===== src/rtl/cam_rgb565_capture.sv =====
// cam_rgb565_capture
// Video-input stage: registers the 8-bit camera bus, packs byte pairs into
// RGB565 pixels and feeds the frame-buffer line writer. Every accepted line
// delivers exactly H_RES_PIX pixels (short lines padded, long lines
// truncated) and at most V_RES_PIX lines are emitted per frame.
module cam_rgb565_capture #(
    parameter int unsigned H_RES_PIX     = 640,
    parameter int unsigned V_RES_PIX     = 480,
    parameter bit          HI_BYTE_FIRST = 1'b1,
    parameter logic [15:0] PAD_COLOR     = 16'h0000
) (
    input  logic                               vid_clk,
    input  logic                               reset_n,
    input  logic                               cam_vsync,
    input  logic                               cam_href,
    input  logic [7:0]                         cam_data,
    input  logic                               capture_en,
    input  logic                               clear_err,
    output logic                               v_sync,
    output logic                               data_valid,
    output logic [15:0]                        DATA_out,
    output logic [$clog2(V_RES_PIX - 1) - 1:0] line_count,
    output logic                               err_short,
    output logic                               err_long
);

    // Output width of line_count; the internal counter is wide enough to
    // hold V_RES_PIX itself so the "frame full" test never wraps.
    localparam int LC_W = $clog2(V_RES_PIX - 1);
    localparam int LI_W = $clog2(V_RES_PIX + 1);
    localparam int PC_W = $clog2(H_RES_PIX + 1);

    localparam logic [PC_W-1:0] H_MAX = PC_W'(H_RES_PIX);
    localparam logic [LI_W-1:0] V_MAX = LI_W'(V_RES_PIX);

    typedef enum logic [2:0] {
        S_IDLE,
        S_FIRST,
        S_SECOND,
        S_PAD,
        S_EOL,
        S_SKIP
    } state_e;

    // Input pipeline. The FSM works on the second stage (href_d2/data_d2) so
    // that a href rising edge seen on stage 1 lines up with byte 0 arriving
    // on stage 2 in the very next cycle.
    logic       vsync_d1_q, vsync_d2_q;
    logic       href_d1_q, href_d2_q;
    logic [7:0] data_d1_q, data_d2_q;

    state_e            state_q;
    logic              frame_en_q;
    logic              discard_q;
    logic [7:0]        byte0_q;
    logic [PC_W-1:0]   pix_q;
    logic [LI_W-1:0]   line_q;
    logic              v_sync_q;
    logic              data_valid_q;
    logic [15:0]       data_out_q;
    logic              err_short_q;
    logic              err_long_q;

    logic              vsync_rise;
    logic              href_rise;
    logic              frame_en_d;
    logic [PC_W-1:0]   pix_next;
    logic [LI_W-1:0]   line_next;
    logic              pix_full;
    logic              line_room;
    logic              eol_room;
    logic [15:0]       pixel;

    // Register the camera bus and keep a second stage for edge detection.
    always_ff @(posedge vid_clk or negedge reset_n) begin
        if (!reset_n) begin
            vsync_d1_q <= 1'b0;
            vsync_d2_q <= 1'b0;
            href_d1_q  <= 1'b0;
            href_d2_q  <= 1'b0;
            data_d1_q  <= 8'h00;
            data_d2_q  <= 8'h00;
        end else begin
            // NOTE: non-blocking assignments let every stage sample the
            // previous value of the stage before it, forming a true pipeline.
            vsync_d1_q <= cam_vsync;
            vsync_d2_q <= vsync_d1_q;
            href_d1_q  <= cam_href;
            href_d2_q  <= href_d1_q;
            data_d1_q  <= cam_data;
            data_d2_q  <= data_d1_q;
        end
    end

    assign vsync_rise = vsync_d1_q & ~vsync_d2_q;
    assign href_rise  = href_d1_q & ~href_d2_q;
    assign frame_en_d = vsync_rise ? capture_en : frame_en_q;
    assign pix_next   = pix_q + PC_W'(1);
    assign line_next  = line_q + LI_W'(1);
    assign pix_full   = (pix_q == H_MAX);
    assign line_room  = (line_q < V_MAX);
    assign eol_room   = (line_next < V_MAX);
    assign pixel      = HI_BYTE_FIRST ? {byte0_q, data_d2_q} : {data_d2_q, byte0_q};

    // Line FSM with counters, registered outputs and sticky error flags.
    always_ff @(posedge vid_clk or negedge reset_n) begin
        if (!reset_n) begin
            state_q      <= S_IDLE;
            frame_en_q   <= 1'b0;
            discard_q    <= 1'b0;
            byte0_q      <= 8'h00;
            pix_q        <= '0;
            line_q       <= '0;
            v_sync_q     <= 1'b0;
            data_valid_q <= 1'b0;
            data_out_q   <= 16'h0000;
            err_short_q  <= 1'b0;
            err_long_q   <= 1'b0;
        end else begin
            data_valid_q <= 1'b0;
            frame_en_q   <= frame_en_d;
            // Equivalent to vsync_d2 & frame_en, but taken from a flop.
            v_sync_q     <= vsync_d1_q & frame_en_d;

            // NOTE: any set further down is a later non-blocking assignment
            // to the same flag and therefore overrides this clear.
            if (clear_err) begin
                err_short_q <= 1'b0;
                err_long_q  <= 1'b0;
            end

            if (vsync_rise) begin
                state_q   <= S_IDLE;
                pix_q     <= '0;
                line_q    <= '0;
                discard_q <= 1'b0;
                if (state_q == S_FIRST || state_q == S_SECOND || state_q == S_PAD)
                    err_short_q <= 1'b1;
            end else begin
                case (state_q)
                    S_IDLE: begin
                        if (href_rise) begin
                            state_q <= (frame_en_q && line_room) ? S_FIRST : S_SKIP;
                            if (frame_en_q && !line_room)
                                err_long_q <= 1'b1;
                        end
                    end

                    S_FIRST, S_SECOND: begin
                        if (!href_d2_q) begin
                            // End of line; a dangling byte 0 is simply dropped.
                            if (href_rise) begin
                                discard_q   <= 1'b1;
                                err_short_q <= 1'b1;
                            end
                            if (!pix_full) begin
                                state_q     <= S_PAD;
                                err_short_q <= 1'b1;
                            end else begin
                                state_q <= S_EOL;
                            end
                        end else if (state_q == S_FIRST) begin
                            byte0_q <= data_d2_q;
                            state_q <= S_SECOND;
                        end else begin
                            if (!pix_full) begin
                                data_valid_q <= 1'b1;
                                data_out_q   <= pixel;
                                pix_q        <= pix_next;
                            end else begin
                                err_long_q <= 1'b1;
                            end
                            state_q <= S_FIRST;
                        end
                    end

                    S_PAD: begin
                        data_valid_q <= 1'b1;
                        data_out_q   <= PAD_COLOR;
                        pix_q        <= pix_next;
                        // A line starting while padding cannot be captured.
                        if (href_rise) begin
                            discard_q   <= 1'b1;
                            err_short_q <= 1'b1;
                        end
                        if (pix_next == H_MAX)
                            state_q <= S_EOL;
                    end

                    S_EOL: begin
                        line_q    <= line_next;
                        pix_q     <= '0;
                        discard_q <= 1'b0;
                        if (discard_q) begin
                            state_q <= S_SKIP;
                        end else if (href_rise) begin
                            // A line starting right here is handled as in IDLE.
                            state_q <= (frame_en_q && eol_room) ? S_FIRST : S_SKIP;
                            if (frame_en_q && !eol_room)
                                err_long_q <= 1'b1;
                        end else begin
                            state_q <= S_IDLE;
                        end
                    end

                    S_SKIP: begin
                        if (!href_d1_q)
                            state_q <= S_IDLE;
                    end

                    default: state_q <= S_IDLE;
                endcase
            end
        end
    end

    assign v_sync     = v_sync_q;
    assign data_valid = data_valid_q;
    assign DATA_out   = data_out_q;
    assign line_count = line_q[LC_W-1:0];
    assign err_short  = err_short_q;
    assign err_long   = err_long_q;

endmodule

===== config.mk =====
export PLATFORM = ihp-sg13g2
export DESIGN_NAME = cam_rgb565_capture
export DESIGN_NICKNAME = d
export VERILOG_FILES = /design/src/rtl/cam_rgb565_capture.sv
export SDC_FILE = /design/constraint.sdc
export NUM_CORES = 1
export LEC_CHECK = 0
export BUFFER_PORTS_ARGS = -buffer_cell sg13g2_buf_2
export CORE_MARGIN = 30
export CORE_UTILIZATION = 50
export DETAILED_ROUTE_END_ITERATION = 16
export GPL_TIMING_DRIVEN = 0
export PLACE_DENSITY = 0.73
export SETUP_SLACK_MARGIN = 0.1
export SYNTH_ARGS = -nofsm -noshare
export SYNTH_HDL_FRONTEND = slang
export SYNTH_SLANG_ARGS = --single-unit

===== constraint.sdc =====
create_clock -name vid_clk -period 1.5 [get_ports vid_clk]
set_input_delay 0.3 -clock vid_clk [delete_from_list [all_inputs] [get_ports vid_clk]]
set_output_delay 0.3 -clock vid_clk [all_outputs]
set_load 0.005 [all_outputs]

==> flow_metrics.py <==
metrics = {
    "timing": {
        "setup-tns-final_ns": 0,
        "grt_setup_unrepaired": "true",
        "min_period_ns": 1.36,
        "finalSetupViolations": 0,
        "max_freq_mhz": 736,
        "clock_skew_ns": 0.00325,
        "worst_pin_slew_ns": 0.323,
        "period_share_pct": 90.6,
        "drv_fanout": 1,
        "finalHoldViolCount": 0,
        "finalMaxSlewViolations": 0,
        "slew_headroom_pct": 87.1,
    },
    "final_layout": {
        "nNetsFinal": 417,
        "final_cell_mix": "dfrbpq_1 (70), buf_2 (49), inv_1 (34)",
        "layout_commonest_cell": "dfrbpq_1",
        "fin_util_pct": 62.8,
        "drive_above_1_share_pct": 22.0,
        "syn_to_final_growth_pct": 21.7,
        "antennaDiodeCount": 0,
    },
    "outcome": {
        "status": "complete, but fails checks",
        "violations": "fanout limit",
    },
    "routing": {
        "drt-metal2-wl_microns": 5420,
        "drtPass1Iterations": 4,
        "drt_iter0_drc": 143,
        "dr_wl_metal4_microns": 214,
        "drt_wl_total_microns": 10700,
        "routedWlPerCell_microns": 26.1,
        "vias_per_cell": 6.10,
        "drc": 0,
        "wl_metal3_microns": 4980,
        "ant_nets": 0,
        "vias": 2496,
    },
    "setup_path": {
        "cp.arrival_ns": 1.57,
        "path_max_fanout": 8,
        "start_kind": "flop",
        "endpoint_kind": "flop",
        "critPathRequiredTime_ns": 1.71,
        "path_class": "flop to flop",
    },
    "power": {
        "p_leak_nw": 318,
        "vdd_drop_max_v": 0.0129,
        "power.density_nw_per_um2": 906,
    },
    "min_path": {
        "hold_path_class": "primary input to flop",
    },
    "clock_network": {
        "htree_levels": 4,
        "cts_root_buf": "buf_4",
        "cts_buffers": 17,
        "clkSlewWorstSetupHoldPaths_ns": 0.03,
        "clk_latency_ns": 0.33,
        "hold_buffers": 0,
        "clkSinkCount": 72,
        "cts_tree": "built",
        "cts_buffer_depth": 2,
    },
    "global_route": {
        "grt_pass1_wl_microns": 16800,
        "grt_max_degree": 17,
        "grtUsageTotal_pct": 5.29,
        "antenna_found_initial": 0,
        "grt_pass1_vias": 2668,
        "grt_overflow": 0,
    },
    "synth": {
        "netlist_area_sq_um": 5900,
        "synth_seq_area_share_pct": 59.8,
        "yosys_register_bits": 72,
        "netlist_instances": 305,
        "yosys_warnings": 1,
        "syn_nets": 319,
        "synth.distinct_cells": 33,
        "avgSynthCellArea_sq_um": 19.3,
    },
    "flow_run": {
        "max-cap-violations": 0,
    },
    "floorplanning": {
        "die_w_microns": 169,
        "dieArea_sq_um": 28400,
        "core_sq_um": 11400,
        "taps": 0,
        "initial_core_util_pct": 51.6,
        "die_h_microns": 169,
        "rows": 28,
        "pin_count": 43,
    },
    "placed_design": {
        "io_buffers": 42,
        "hpwl_microns": 7680,
        "globalplace.congestion": 0.507,
    },
}
## power by group
group / internal, W / switching (W)
logic: 0.000949 / 0.000835
clock network: 0.000819 / 0.000517
registers: 0.00322 / 0.000168
## repair_timing
item / 4_1_cts / 5_1_grt
pin swaps: 5 / 9
setup buffers: 4 / 8
gates resized for setup: 11 / 19
endpoints found under the setup margin: 25 / 27
## final timing paths
check | from | slack [ns] | endpoint | cells after the start
worst max-delay path | state_q[0] | 0.14 | pix_q[6] | 10
worst min-delay path | cam_data[5] | 0.05 | data_d1_q[5] | 1
worst max register to register | state_q[0] | 0.14 | pix_q[6] | 10
worst min register to register | data_d1_q[2] | 0.19 | data_d2_q[2] | 0
max in group asynchronous | reset_n | 0.58 | line_count[5] | 4
min in group asynchronous | reset_n | 0.32 | state_q[0] | 2
## metrics by stage
stage | total power (W) | setup slack, ns | area, sq um | std cells | hold slack [ns]
6_report | 0.00650 | 0.141 | 7180 | 409 | 0.0519
3_3_place_gp | 0.00477 | 0.0912 | 6280 | 347 | 0.184
4_1_cts | 0.00629 | 0.103 | 6950 | 401 | 0.0330
2_1_floorplan | 0.00432 | 0.384 | 5900 | 305 | 0.184
3_5_place_dp | 0.00488 | -0.125 | 6460 | 372 | 0.184
5_1_grt | 0.00683 | 0.0397 | 7180 | 409 | 0.0158
## routing by layer
| metal | global-route usage, % | vias up | share of wire (%) |
|---|---|---|---|
| Metal1 | - | 1309 | - |
| Metal2 | 12.5 | 1136 | 51 |
| Metal3 | 8.98 | 43 | 47 |
| Metal4 | 0.0471 | 8 | 2.0 |
| Metal5 | 0 | - | 0.37 |
## worst max-delay path, cell delays in order, from the launching register on
cell and delay (ns):
dfrbpq_2 0.19, buf_8 0.08, buf_16 0.07, xnor2_1 0.16, nor2_2 0.08, a221oi_1 0.16
buf_4 0.16, buf_8 0.09, buf_16 0.07, nand4_1 0.11, o21ai_1 0.06
## registers in the layout, indices dropped and copies added, names as in the netlist, 3 cells and up
signal      cells
data_d1_q       8
line_count      9
byte0_q         8
state_q         3
data_d2_q       8
DATA_out       16
pix_q          10
## synthesized netlist by cell type, drive strengths merged
library cell   n  area share [%]
xnor2          5             1.2
dfrbpq        72              60
buf           15             3.6
nand3b         1            0.22
and3           3            0.65
nand4         10             1.8
or2            5            0.77
xor2           6             1.5
a221oi         3            0.74
a22oi          3            0.55
and4           4             1.0
nor2b          6            0.92
and2          13             2.0
nand3         25             3.8
nor3           4            0.74
a21oi         10             1.5
or4            2            0.49
inv           26             2.4
nand2          8            0.98
nand2b        11             1.8
o21ai         30             4.6
nor4           4             1.1
mux2          12             3.7
a21o           6             1.3
nor2          21             2.6
## layout make-up
class	instances	area [sq um]
buffer	15	214
clock buffer	17	392
clock inverter	8	43.5
fill	557	4250
inverter	26	142
multi-input combinational	192	2030
sequential	72	3530
timing repair buffer	79	829
## logic make-up (layout without fill, tap and decap cells)
logic type      after synthesis  count (layout)  share of synthesized area [%]
xor+xnor                     11              11                           2.71
compound gates               52              52                           8.74
flops                        72              72                           59.8
buf+inv                      41             145                           6.03
mux                          12              12                           3.69
simple gates                117             117                           19.0
No activity file was read; power rests on OpenSTA's default activity.
